**src/rtl/st_bus_scheduler_pkg.sv**
```systemverilog
// Shared ST-bus frame geometry, counter field widths and the lock-state encoding.
// Latency: n/a (types and constants only).
// Backpressure: n/a.
package st_bus_pkg;

   localparam int FRAME_LEN   = 512;
   localparam int NUM_SLOTS   = 32;
   localparam int CYC_PER_BIT = 2;

   localparam int CNT_W   = $clog2(FRAME_LEN);
   localparam int SLOT_W  = $clog2(NUM_SLOTS);
   localparam int BIT_LSB = $clog2(CYC_PER_BIT);
   localparam int BIT_W   = $clog2(FRAME_LEN / (NUM_SLOTS * CYC_PER_BIT));

   typedef enum logic [1:0] {
      HUNT   = 2'd0,
      CHECK  = 2'd1,
      LOCKED = 2'd2
   } lock_state_e;

   function automatic logic is_frame_end(input logic [CNT_W-1:0] c);
      return c == CNT_W'(FRAME_LEN - 1);
   endfunction

endpackage

```
**src/rtl/st_bus_scheduler_frame_lock.sv**
```systemverilog
// Frame counter plus f0 lock filter (HUNT/CHECK/LOCKED when FRAME_LOCK_EN is defined).
// Latency: f0 sampled low at edge k gives cnt==0 after edge k; lock outputs registered.
// Backpressure: none; the counter free-runs on every c4 edge.
module st_bus_frame_lock
   import st_bus_pkg::*;
#(
   parameter int LOCK_GOOD = 2,
   parameter int LOCK_MISS = 2
) (
   input  logic             c4,
   input  logic             rst,
   input  logic             f0,
   output logic [CNT_W-1:0] cnt_o,
   output logic             locked_o,
   output logic             lock_lost_o
);

   logic [CNT_W-1:0] cnt_q, cnt_d;
   logic             locked_q, locked_d;
   logic             frame_edge;

   assign frame_edge = ~f0;
   assign cnt_o      = cnt_q;
   assign locked_o   = locked_q;

`ifdef FRAME_LOCK_EN
   localparam int GOOD_W = $clog2(LOCK_GOOD + 1);
   localparam int MISS_W = $clog2(LOCK_MISS + 1);

   lock_state_e       state_q, state_d;
   logic [GOOD_W-1:0] good_q, good_d;
   logic [MISS_W-1:0] miss_q, miss_d;
   logic              lost_q, lost_d;
   logic              at_end;

   assign at_end      = is_frame_end(cnt_q);
   assign lock_lost_o = lost_q;

   always_comb begin
      cnt_d    = cnt_q + 1'b1;
      state_d  = state_q;
      good_d   = good_q;
      miss_d   = miss_q;
      locked_d = locked_q;
      lost_d   = 1'b0;
      case (state_q)
         HUNT: begin
            if (frame_edge) begin
               cnt_d   = '0;
               good_d  = '0;
               state_d = CHECK;
            end
         end
         CHECK: begin
            if (frame_edge && at_end) begin
               if (int'(good_q) + 1 >= LOCK_GOOD) begin
                  state_d  = LOCKED;
                  locked_d = 1'b1;
                  miss_d   = '0;
               end else begin
                  good_d = good_q + 1'b1;
               end
            end else if (frame_edge) begin
               cnt_d  = '0;
               good_d = '0;
            end else if (at_end) begin
               state_d = HUNT;
            end
         end
         LOCKED: begin
            // Once locked the counter is never realigned; stray pulses only count as misses.
            if (frame_edge && at_end) begin
               miss_d = '0;
            end else if (frame_edge || at_end) begin
               if (int'(miss_q) + 1 >= LOCK_MISS) begin
                  state_d  = HUNT;
                  locked_d = 1'b0;
                  lost_d   = 1'b1;
                  miss_d   = '0;
               end else begin
                  miss_d = miss_q + 1'b1;
               end
            end
         end
         default: state_d = HUNT;
      endcase
   end

   always_ff @(posedge c4 or posedge rst) begin
      if (rst) begin
         cnt_q    <= '0;
         state_q  <= HUNT;
         good_q   <= '0;
         miss_q   <= '0;
         locked_q <= 1'b0;
         lost_q   <= 1'b0;
      end else begin
         cnt_q    <= cnt_d;
         state_q  <= state_d;
         good_q   <= good_d;
         miss_q   <= miss_d;
         locked_q <= locked_d;
         lost_q   <= lost_d;
      end
   end
`else
   assign lock_lost_o = 1'b0;

   always_comb begin
      cnt_d    = frame_edge ? '0 : cnt_q + 1'b1;
      locked_d = locked_q | frame_edge;
   end

   always_ff @(posedge c4 or posedge rst) begin
      if (rst) begin
         cnt_q    <= '0;
         locked_q <= 1'b0;
      end else begin
         cnt_q    <= cnt_d;
         locked_q <= locked_d;
      end
   end
`endif

endmodule

```
**src/rtl/st_bus_scheduler.sv**
```systemverilog
// ST-bus slot scheduler: slot/bit position, per-slot TX/RX enables, frame-aligned masks and mode select.
// Latency: all outputs registered or decoded from the registered counter; masks/select apply at cnt==0.
// Backpressure: none; cfg_wr always accepted. Lock filter built only with FRAME_LOCK_EN defined.
module st_bus_scheduler
   import st_bus_pkg::*;
#(
   parameter int LOCK_GOOD = 2,
   parameter int LOCK_MISS = 2
) (
   input  logic                 c4,
   input  logic                 rst,
   input  logic                 f0,
   input  logic                 sel_req,
   input  logic                 cfg_wr,
   input  logic                 cfg_dir,
   input  logic [NUM_SLOTS-1:0] cfg_mask,
   output logic                 cfg_ack,
   output logic                 select,
   output logic [SLOT_W-1:0]    slot,
   output logic [BIT_W-1:0]     bit_idx,
   output logic                 frame_start,
   output logic                 clk_en_tx,
   output logic                 clk_en_rx,
   output logic                 locked,
   output logic                 lock_lost
);

   logic [CNT_W-1:0]     cnt;
   logic                 frame_end;
   logic [NUM_SLOTS-1:0] tx_sh_q, tx_sh_d, rx_sh_q, rx_sh_d;
   logic [NUM_SLOTS-1:0] tx_act_q, tx_act_d, rx_act_q, rx_act_d;
   logic                 pend_q, pend_d;
   logic                 ack_q, ack_d;
   logic                 sel_q, sel_d;

   st_bus_frame_lock #(
      .LOCK_GOOD (LOCK_GOOD),
      .LOCK_MISS (LOCK_MISS)
   ) u_frame_lock (
      .c4          (c4),
      .rst         (rst),
      .f0          (f0),
      .cnt_o       (cnt),
      .locked_o    (locked),
      .lock_lost_o (lock_lost)
   );

   assign frame_end = is_frame_end(cnt);

   // Transfer reads the old shadow, so a write landing on the transfer edge waits a frame.
   always_comb begin
      tx_sh_d  = tx_sh_q;
      rx_sh_d  = rx_sh_q;
      tx_act_d = tx_act_q;
      rx_act_d = rx_act_q;
      pend_d   = pend_q;
      ack_d    = 1'b0;
      sel_d    = sel_q;
      if (frame_end) begin
         sel_d = sel_req;
         if (pend_q) begin
            tx_act_d = tx_sh_q;
            rx_act_d = rx_sh_q;
            pend_d   = 1'b0;
            ack_d    = 1'b1;
         end
      end
      if (cfg_wr) begin
         if (cfg_dir) rx_sh_d = cfg_mask;
         else         tx_sh_d = cfg_mask;
         pend_d = 1'b1;
      end
   end

   always_ff @(posedge c4 or posedge rst) begin
      if (rst) begin
         tx_sh_q  <= '0;
         rx_sh_q  <= '0;
         tx_act_q <= '0;
         rx_act_q <= '0;
         pend_q   <= 1'b0;
         ack_q    <= 1'b0;
         sel_q    <= 1'b0;
      end else begin
         tx_sh_q  <= tx_sh_d;
         rx_sh_q  <= rx_sh_d;
         tx_act_q <= tx_act_d;
         rx_act_q <= rx_act_d;
         pend_q   <= pend_d;
         ack_q    <= ack_d;
         sel_q    <= sel_d;
      end
   end

   assign cfg_ack     = ack_q;
   assign select      = sel_q;
   assign slot        = cnt[CNT_W-1 -: SLOT_W];
   assign bit_idx     = cnt[BIT_LSB +: BIT_W];
   assign frame_start = (cnt == '0);
   assign clk_en_tx   = locked & tx_act_q[slot];
   assign clk_en_rx   = locked & rx_act_q[slot];

endmodule
```
**config.mk**
```make
export PLATFORM = ihp-sg13g2
export DESIGN_NAME = st_bus_scheduler
export DESIGN_NICKNAME = d
export VERILOG_FILES = /design/src/rtl/st_bus_scheduler_pkg.sv /design/src/rtl/st_bus_scheduler_frame_lock.sv /design/src/rtl/st_bus_scheduler.sv
export SDC_FILE = /design/constraint.sdc
export NUM_CORES = 1
export LEC_CHECK = 0
export ABC_AREA = 1
export ABC_CLOCK_PERIOD_IN_PS = 2940
export BUFFER_PORTS_ARGS = -buffer_cell sg13g2_buf_2
export CORE_MARGIN = 17
export CORE_UTILIZATION = 45
export DETAILED_ROUTE_END_ITERATION = 7
export GPL_TIMING_DRIVEN = 0
export PLACE_DENSITY = 0.64
export SLEW_MARGIN = 30
export SYNTH_ARGS = -nofsm -noshare
export SYNTH_HDL_FRONTEND = slang
export SYNTH_HIERARCHICAL = 1
export SYNTH_SLANG_ARGS = --single-unit
```
**constraint.sdc**
```tcl
create_clock -name c4 -period 2.94 [get_ports c4]
set_input_delay 0.147 -clock c4 [delete_from_list [all_inputs] [get_ports c4]]
set_output_delay 0.147 -clock c4 [all_outputs]
set_load 0.005 [all_outputs]
```
* Word level (Yosys, flattened, before mapping)
Index checks and enable logic that the tools add are counted.
** Storage, ports and cells
- Flip-flop bits (word level) :: 141
- Logic and storage cells :: 31
** Operators by class
- $add $sub $neg :: 1
- Order comparisons :: 1
- Equal/unequal tests :: 1
- Muxes and demuxes :: 9
- Bitwise gates (word level) :: 5
- Reduce and logical (&&, ||, !) cells :: 5
** Operators with widths (count)
- $bmux 1 s5 :: 2
- $add 9x1->9 const B :: 1
- $eq 9x9->1 const B :: 1
- $logic_not 9->1 :: 1
- $mux 9 :: 1
- $lt 5x6->1 const B :: 1
- $mux 1 :: 6
- $reduce_and 2->1 :: 3
- $and 1x1->1 :: 2
- $not 1->1 :: 2
- $reduce_bool 2->1 :: 1
- $or 1x1->1 :: 1

* Depth between registers and ports, before layout
Gate-level depths: netlist of run 1.
- Depth in word-level cells :: 3
- Mapped depth :: 11
- Mapped depth without buffers :: 9

* Cells and area by module
The synthesis of run 1 kept the hierarchy.
** By module, submodules not included
- st_bus_scheduler :: times used 1, cells an instance 678, area an instance 10848.3 µm², sequential area each 6417.5 µm²
- st_bus_frame_lock :: times used 1, cells an instance 46, area an instance 792.9 µm², sequential area each 489.9 µm²

* Worst setup path before layout of run 1
Ideal clock, no wire load.
- Kind :: flip-flop to flip-flop
- Start :: register u_frame_lock.cnt_q[4], in the netlist u_frame_lock/cnt_o[4]
- End :: register rx_act_q[0]
- Setup time :: 122 ps
- Arrival time :: 931 ps
- Required time :: 2818 ps
- Path slack :: 1887 ps
- Stages on the path, launching flop included :: 12
- Buffers on the path :: 4
- Clock period less this slack :: 1053 ps
- Cell sequence :: dfrbpq_1 > buf_8 > nand4_1 > nor2_1 > nand2_2 > inv_2 > nand2_2 > buf_8 > inv_8 > buf_16 > buf_16 > o21ai_1
** On the way
- Cells in the longest elaborated chain, start to end :: 2
** Ends and longest elaborated chain
- start, declared :: RTL line st_bus_scheduler_frame_lock.sv:18 : logic [CNT_W-1:0] cnt_q, cnt_d;
- start signal, assigned :: RTL line st_bus_scheduler_frame_lock.sv:119 : cnt_q <= cnt_d;
- $eq 9x9->1 :: RTL line st_bus_scheduler_pkg.sv:22 : return c == CNT_W'(FRAME_LEN - 1);
- $reduce_and 2->1 (no source line)
- end signal, assigned :: RTL line st_bus_scheduler.sv:88 : rx_act_q <= rx_act_d;
- end, declared :: RTL line st_bus_scheduler.sv:31 : logic [NUM_SLOTS-1:0] tx_act_q, tx_act_d, rx_act_q, rx_act_d;
No other way between the ends.
A chain may end at the register's enable or synchronous reset.

* Worst setup path after layout of run 1
- Start :: register u_frame_lock.cnt_q[4], in the netlist u_frame_lock/cnt_o[4]
- End :: output clk_en_rx
** On the way
- Cells in the longest elaborated chain, start to end :: 3
** Ends and longest elaborated chain
- $bmux 1 s5 :: RTL line st_bus_scheduler.sv:101 : assign clk_en_rx = locked & rx_act_q[slot];
- $mux 1 (implied by the code) :: RTL line st_bus_scheduler.sv:101
- $and 1x1->1 :: RTL line st_bus_scheduler.sv:101
- end, declared :: RTL line st_bus_scheduler.sv:23 : output logic clk_en_rx,
No other way between the ends. The select of a mux whose other input is x is not followed.

==> flow_summary.ini, run 1 <==
[clock_tree]
clock_path_buffers = 3
cts_setup_buffers = 0
clk_pin_slew_worst_paths_ps = 20
clock_tree.root_cell = buf_8
clkSinkCount = 141
h-tree-depth = 5
clock_latency_ps = 370
cts_tree = done
cts_made_buffers = 49

[sta]
timing.hold.ws_ps = 156
worstMarginPinSlew_ps = 333
finalMaxSlewViolations = 0
hold_viol = 0
setup_viol = 0
rsz0062_at_grt = no
slew-limit-headroom_pct = 86.7
max_freq_mhz = 465
drv_fanout = 1
tns_ps = 0
finalCritPeriodShare_pct = 73.2
period_minus_slack_ps = 2150
skew_ps = 6.71

[logic_synthesis]
yosys_warnings = 4
syn_avg_cell_area_um2 = 16.1
netlist_instances = 724
ys_seq_area_share_pct = 59.3
netlist_area_um2 = 11600
ys_ff_latch = 141
synth_nets = 762
synth_cell_type_count = 28

[placed_design]
portBuffers = 51
dp.cells = 837
dp_hpwl_mm = 18.6
gp_congestion = 0.486
dpl_cell_area_um2 = 12600

[layout]
layout_commonest_cell = nand2_1
fin_nets = 962
area_delta_synth_final_pct = 26.4
final_layout_size_suffix_gt1_share_pct = 14.3
layoutNonFillerInstCount = 935
design_area_um2 = 14700
final_cell_mix = nand2_1 (190), o21ai_1 (145), dfrbpq_1 (141)
antennaDiodeCount = 0

[min_path]
hold-path-cell-count = 5
holdCritPathClass = input port to register

[job]
drv_cap = 0

[worst_setup_path]
worstPathMaxFanout = 8
cp.required_ps = 2790
worstPathArrival_ps = 2000
startpoint_type = register
r2r_cells = 13
cpPeakStageDelay_ps = 240
cp-end-kind = output port
crit_chain = buf_8 -> buf_4 -> buf_1 -> buf_4 -> buf_1 -> o21ai_1 -> o21ai_1 -> nand2_1 -> nand3_1 -> nor2b_1 -> nor2_1 -> buf_2
worst_path_max_delay_cell = dfrbpq_1
criticalPathCategory = register to output port

[floorplan]
die_w_um = 195
nWellTaps = 0
dieArea_um2 = 38000
initial_core_util_pct = 45.7
rows = 42
design.portCount = 53
coreArea_um2 = 25500
die_h_um = 195

[power_and_ir_drop]
leakage_nw = 778
power_frac_clock_pct = 43.9
p_comb_share_pct = 3.9
p_switching_mw = 0.856
vdd_drop_max_uv = 5430
cellPowerDensity_nw_per_um2 = 359
pwr-share-seq_pct = 52.2
p_sw_share_pct = 16.2
p_int_mw = 4.43

[global_route]
grt_pass1_wl_mm = 39.1
grt.overflow.total = 0
antenna_found_initial = 0
grt_max_degree = 17
first_global_vias = 5682
track_usage_pct = 8.94

[routing]
wl_mm = 24.8
firstDrtPassIters = 4
vias = 5394
drt_iter0_markers = 254
drtAntennaViolNets = 0
routedWlPerCell_um = 26.5
vias_per_cell = 5.77
drc_errors = 0

[outcome]
outcome = complete, but fails checks
violations = max-fanout violations
-- registers in the layout, summed over array words and instances, names as in the netlist --
signal	count
rx_act_q	32
rx_sh_q	32
tx_act_q	32
tx_sh_q	32
u_frame_lock/cnt_o	9
cfg_ack	1
pend_q	1
select	1
u_frame_lock/locked_o	1
-- worst max-delay path: cells and delay by family, from the launching register on --
family                 cells  cell delay, ps
AO/OA/AOI/OAI              2             280
buffers and inverters      6             860
flip-flops                 1             240
AND/OR/NAND/NOR            4             270
-- layer usage --
layer	GRT usage (%)	wire length (µm)	share of wire, %	vias to the layer above
Metal2	22.1	12600	51	2454
Metal4	0.232	1030	4.2	0
Metal5	0	0	0	-
Metal3	14.4	11200	45	121
Metal1	-	-	-	2819
-- final cells by class --
class / count / area, µm²
fill: 1345 / 10700
sequential: 141 / 6910
multi-input combinational: 430 / 3570
clock buffer: 49 / 1500
timing repair buffer: 149 / 1500
inverter: 113 / 630
buffer: 39 / 532
clock inverter: 13 / 70.8
tie: 1 / 7.26
-- logic make-up (layout without fill, tap and decap cells) --
family	Yosys count	count (layout)	synth area share, %
AOI/OAI and AO/OA	163	163	12.7
buffers and inverters	152	363	9.98
DFF	141	141	59.3
muxes	1	1	0.156
other	1	1	0.0623
and+or+nand+nor	266	266	17.7
-- power groups by stage --
| stage | Combinational (mW) | Clock [mW] | Sequential, mW |
|---|---|---|---|
| finish | 0.204 | 2.32 | 2.76 |
| global route | 0.230 | 2.43 | 2.77 |
| CTS | 0.205 | 2.34 | 2.76 |
| detailed placement | 0.174 | 0 | 2.78 |
| global placement | 0.153 | 0 | 2.80 |
| floorplan | 0.100 | 0 | 2.78 |
-- synthesized netlist by cell type (all sizes together) --
library cell	number	area, µm²
nand2	194	1420
o21ai	145	1320
tielo	1	7.26
and4	1	14.5
nand2b	13	123
nor3	7	70.8
nor4	1	10.9
nor2b	6	61.7
and3	1	12.7
nor2	24	174
a21oi	17	154
a21o	1	12.7
dfrbpq	141	6910
nand3	18	163
mux2	1	18.1
inv	113	630
nand4	1	10.9
buf	39	532
-- timing repair --
item                                    CTS  global route
endpoints found under the setup margin    0             0
hold buffers                             36             0
gates resized for setup                   0             0
hold endpoints to repair                 71             0
-- final timing paths --
kind | start | to | slack (ps)
worst max-delay path | u_frame_lock/cnt_o[4] | clk_en_rx | 790
min in group asynchronous | rst | u_frame_lock/cnt_o[4] | 400
worst min-delay path | cfg_dir | rx_sh_q[14] | 160
worst max register to register | u_frame_lock/cnt_o[7] | rx_act_q[8] | 980
worst min register to register | rx_sh_q[29] | rx_act_q[29] | 290
max in group asynchronous | rst | tx_act_q[13] | 1590
-- through the flow --
stage / util (%) / total power [mW] / worst slack, ps
5_1_grt: 57.8 / 5.43 / 636
3_3_place_gp: 47.6 / 2.95 / -481
3_5_place_dp: 49.3 / 2.96 / 967
2_1_floorplan: - / 2.88 / 346
4_1_cts: 57.8 / 5.30 / 765
6_report: 57.8 / 5.29 / 788
Power figures use the tool's default switching activity.
==> run 2, diff against run 1 <==
- ABC_CLOCK_PERIOD_IN_PS: 2940 -> 2200
- clock period: 2.94 -> 2.2 ns (I/O delays scaled with it)
==> flow_summary.ini, run 2 (synthesis gave the netlist of run 1 again) <==
[worst_setup_path]
startpoint_type = register
r2r-start = u_frame_lock/cnt_o[6]
worstPathMaxFanout = 8
crit_chain = buf_8 -> buf_4 -> buf_1 -> buf_4 -> buf_2 -> a21oi_1 -> o21ai_1 -> nand2_1 -> a21oi_1 -> nand2_1 -> nor2b_1 -> buf_2
cp-end-kind = output port
worst_path_max_delay_cell = dfrbpq_1
cp.required_ps = 2090
r2r-end = rx_act_q[6]
worstPathArrival_ps = 1910
criticalPathCategory = register to output port
r2r_cells = 13
cpPeakStageDelay_ps = 230
r2r_setup_slack_ps = 220

[floorplan]
nWellTaps = 0
initial_core_util_pct = 45.7
die_h_um = 195
coreArea_um2 = 25500
dieArea_um2 = 38000
rows = 42
die_w_um = 195
design.portCount = 53

[sta]
max_freq_mhz = 495
hold_viol = 0
finalMaxSlewViolations = 0
finalCritPeriodShare_pct = 91.8
rsz0062_at_grt = no
setup_viol = 0
period_minus_slack_ps = 2020
slew-limit-headroom_pct = 86.2
tns_ps = 0
timing.hold.ws_ps = 113
drv_fanout = 1
skew_ps = 15.0
worstMarginPinSlew_ps = 346

[clock_tree]
clock_tree.root_cell = buf_8
clk_pin_slew_worst_paths_ps = 30
clkSinkCount = 141
clock_path_buffers = 3
clock_latency_ps = 380
cts_tree = done
h-tree-depth = 5
cts_made_buffers = 49
cts_setup_buffers = 0

[layout]
antennaDiodeCount = 0
fin_nets = 961
design_area_um2 = 14700
area_delta_synth_final_pct = 26.4
layout_commonest_cell = nand2_1
final_layout_size_suffix_gt1_share_pct = 14.6
final_cell_mix = nand2_1 (190), o21ai_1 (145), dfrbpq_1 (141)

[global_route]
antenna_found_initial = 0
first_global_vias = 5720
busiest_layer = Metal2
grt.metal3_usage_pct = 14.4
grt_max_degree = 17
grt.overflow.total = 0
grt_pass1_wl_mm = 39.1
use_metal4_pct = 0.0581
metal2_usage_pct = 22.5
track_usage_pct = 9.00

[min_path]
holdPathEnd = rx_sh_q[13]
holdCritPathClass = input port to register
hold-path-cell-count = 5
hold_start = cfg_dir

[job]
drv_cap = 0

[power_and_ir_drop]
leakage_nw = 779
vdd_drop_max_uv = 11800
cellPowerDensity_nw_per_um2 = 480

[routing]
routedWlPerCell_um = 26.7
vias_per_cell = 5.94
wl_mm = 24.9
drc_errors = 0
firstDrtPassIters = 4
drt_iter0_markers = 272
vias = 5545
drtAntennaViolNets = 0

[placed_design]
portBuffers = 51
dp_hpwl_mm = 18.5
dpl_cell_area_um2 = 12500
gp_congestion = 0.486

[outcome]
violations = max-fanout violations
outcome = complete, but fails checks
[run 2: changes by cell type in the layout (fill, tap and decap cells not counted)]
cell   before  now
buf_1      77   75
buf_2      57   58
inv_1     124  123
inv_2       1    2
[run 2: worst max-delay path by stage]
stage | start | end | slack, ps | cells after the start
finish | u_frame_lock/cnt_o[4] | clk_en_tx | 180 | 12
global route | u_frame_lock/cnt_o[4] | clk_en_tx | 0.3 | 12
CTS | u_frame_lock/cnt_o[4] | clk_en_tx | 30 | 12
detailed placement | u_frame_lock/cnt_o[7] | rx_act_q[8] | 240 | 13
global placement | rst | rx_sh_q[15] | 240 | 2
floorplan | rst | cfg_ack | 740 | 1
[run 2: area by class of cell]
| cell class | instances | area (µm²) |
|---|---|---|
| repair buffers | 148 | 1500 |
| inverters | 113 | 631 |
| fillers | 1356 | 10700 |
| plain buffers | 39 | 532 |
| flip-flops and latches | 141 | 6910 |
| multi-input cells | 430 | 3570 |
| clock inverters | 13 | 70.8 |
| clock buffers | 49 | 1500 |
| tie cells | 1 | 7.26 |
[run 2: where the power goes]
part           total [mW]  switching, mW  internal (mW)
Combinational       0.272          0.157          0.115
Clock                3.10          0.932           2.17
Sequential           3.69         0.0564           3.63
[run 2: timing repair]
action / in CTS / in global routing
setup endpoints to repair: 0 / 2
hold buffers: 36 / 0
endpoints found under the hold margin: 71 / 0
gates resized for setup: 0 / 1
[run 2: critical path: cells and delay by family, from the launching register on]
family                 cells  cell delay (ps)
AOI/OAI and AO/OA          3              260
buffers and inverters      6              760
DFF                        1              230
and+or+nand+nor            3              280
[run 2: metrics by stage]
stage / power [mW] / util [%] / worst slack [ps] / instances
2_1_floorplan: 3.83 / - / 736 / 724
3_3_place_gp: 3.93 / 47.6 / 245 / 775
3_5_place_dp: 3.95 / 49.3 / 238 / 836
4_1_cts: 7.09 / 57.8 / 31.4 / 934
5_1_grt: 7.26 / 57.8 / 0.337 / 934
6_report: 7.07 / 57.8 / 180 / 934
[run 2: per-layer routing]
layer / vias up / share of wire, % / wire length, µm
Metal5: - / 0.28 / 69
Metal3: 154 / 45 / 11200
Metal2: 2587 / 51 / 12700
Metal4: 4 / 3.8 / 946
Metal1: 2800 / - / -
==> run 3, diff against run 2 <==
- CORE_MARGIN: 17 -> 20
==> flow_summary.ini, run 3 (synthesis gave the netlist of run 1 again) <==
[outcome]
outcome = complete, but fails checks
violations = max-fanout violations

[floorplan]
rows = 41
dieArea_um2 = 40300
initial_core_util_pct = 46.9
die_h_um = 201
nWellTaps = 0
design.portCount = 53
die_w_um = 201
coreArea_um2 = 24800

[routing]
wl_metal3_mm = 11.4
drtAntennaViolNets = 0
routedWlPerCell_um = 26.7
firstDrtPassIters = 4
wl_mm = 24.9
dr.max_layer_used = Metal4
vias_per_cell = 5.79
vias = 5409
wl_metal4_um = 700
drc_errors = 0
drt_iter0_markers = 289
metal2Wirelength_mm = 12.8

[power_and_ir_drop]
cellPowerDensity_nw_per_um2 = 479
p_total_mw = 7.06
leakage_nw = 736
vdd_drop_max_uv = 6780

[worst_setup_path]
worstPathMaxFanout = 8
crit_chain = buf_8 -> buf_4 -> buf_1 -> buf_4 -> buf_2 -> a21oi_1 -> o21ai_1 -> nand2_1 -> a21oi_1 -> nand2_1 -> nor2b_1 -> buf_2
critPathTopFamily = buffers and inverters
startpoint_type = register
cp.required_ps = 2090
criticalPathCategory = register to output port
worst_path_max_delay_cell = dfrbpq_1
path_buf_inv = 6
cpPeakStageDelay_ps = 240
worstPathArrival_ps = 1940
cp-end-kind = output port

[sta]
slew-limit-headroom_pct = 88.2
finalMaxSlewViolations = 0
skew_ps = 5.23
tns_ps = 0
drv_fanout = 1
worstMarginPinSlew_ps = 297
max_freq_mhz = 489
hold_viol = 0
setup_viol = 0
period_minus_slack_ps = 2050
rsz0062_at_grt = no
finalCritPeriodShare_pct = 93.0

[clock_tree]
cts_tree = done
clock_tree.root_cell = buf_8
cts_setup_buffers = 0
clkSinkCount = 141
clock_path_buffers = 3
clk_pin_slew_worst_paths_ps = 30
cts_made_buffers = 49
h-tree-depth = 5
clock_latency_ps = 370

[layout]
final_layout_size_suffix_gt1_share_pct = 14.7
antennaDiodeCount = 0
layout_commonest_cell = nand2_1
area_delta_synth_final_pct = 26.5
fin_nets = 962
final_cell_mix = nand2_1 (190), o21ai_1 (145), dfrbpq_1 (141)

[placed_design]
dp_hpwl_mm = 18.8
gp_congestion = 0.488
portBuffers = 51

[global_route]
grt_max_degree = 17
first_global_vias = 5708
track_usage_pct = 8.55
grt.overflow.total = 0
grt_pass1_wl_mm = 38.4
antenna_found_initial = 0

[min_path]
holdCritPathClass = input port to register

[job]
drv_cap = 0
-- run 3: power breakdown --
group | internal, mW | switching [mW]
sequential | 3.63 | 0.0561
clock | 2.17 | 0.923
combinational | 0.115 | 0.156
-- run 3: repair_timing --
item	in CTS	in global routing
hold endpoints to repair	71	0
hold buffers	36	0
resized for setup	0	2
setup endpoints to repair	0	4
-- run 3: path summary, 6_finish.rpt --
path                                              end                  start  slack [ps]  cells after the start
worst min-delay path                      rx_sh_q[13]                cfg_dir         170                      6
max in group asynchronous                 tx_act_q[4]                    rst         850                      7
worst max-delay path                        clk_en_tx  u_frame_lock/cnt_o[4]         150                     12
worst min register to register            tx_sh_q[28]            tx_sh_q[28]         290                      2
worst max register to register           rx_act_q[22]  u_frame_lock/cnt_o[7]         280                     13
min in group asynchronous       u_frame_lock/cnt_o[4]                    rst         370                      3
-- run 3: routing by layer --
metal	GRT usage, %	vias to the layer above
Metal1	-	2807
Metal2	20.8	2491
Metal3	14.1	111
Metal4	0	0
Metal5	0	-
-- run 3: final cells by class --
class	instances	area [µm²]
fillers	1317	10100
flip-flops and latches	141	6910
multi-input cells	430	3570
clock buffers	49	1500
repair buffers	149	1500
inverters	113	631
plain buffers	39	532
clock inverters	13	70.8
tie cells	1	7.26
-- run 3: stage by stage --
step	setup slack, ps	util, %	std cells	hold WS, ps	instance area, µm²
detailed placement	187	50.5	837	273	12600
CTS	78.7	59.2	935	145	14700
finish	154	59.3	935	165	14700
floorplan	736	-	724	183	11600
global route	20.4	59.3	935	169	14700
global placement	247	48.7	775	270	12100
-- run 3: worst min-delay path: stages --
cell,delay [ps]
buf_2,60
nand2_1,50
buf_1,90
buf_1,100
nand2_1,40
o21ai_1,40
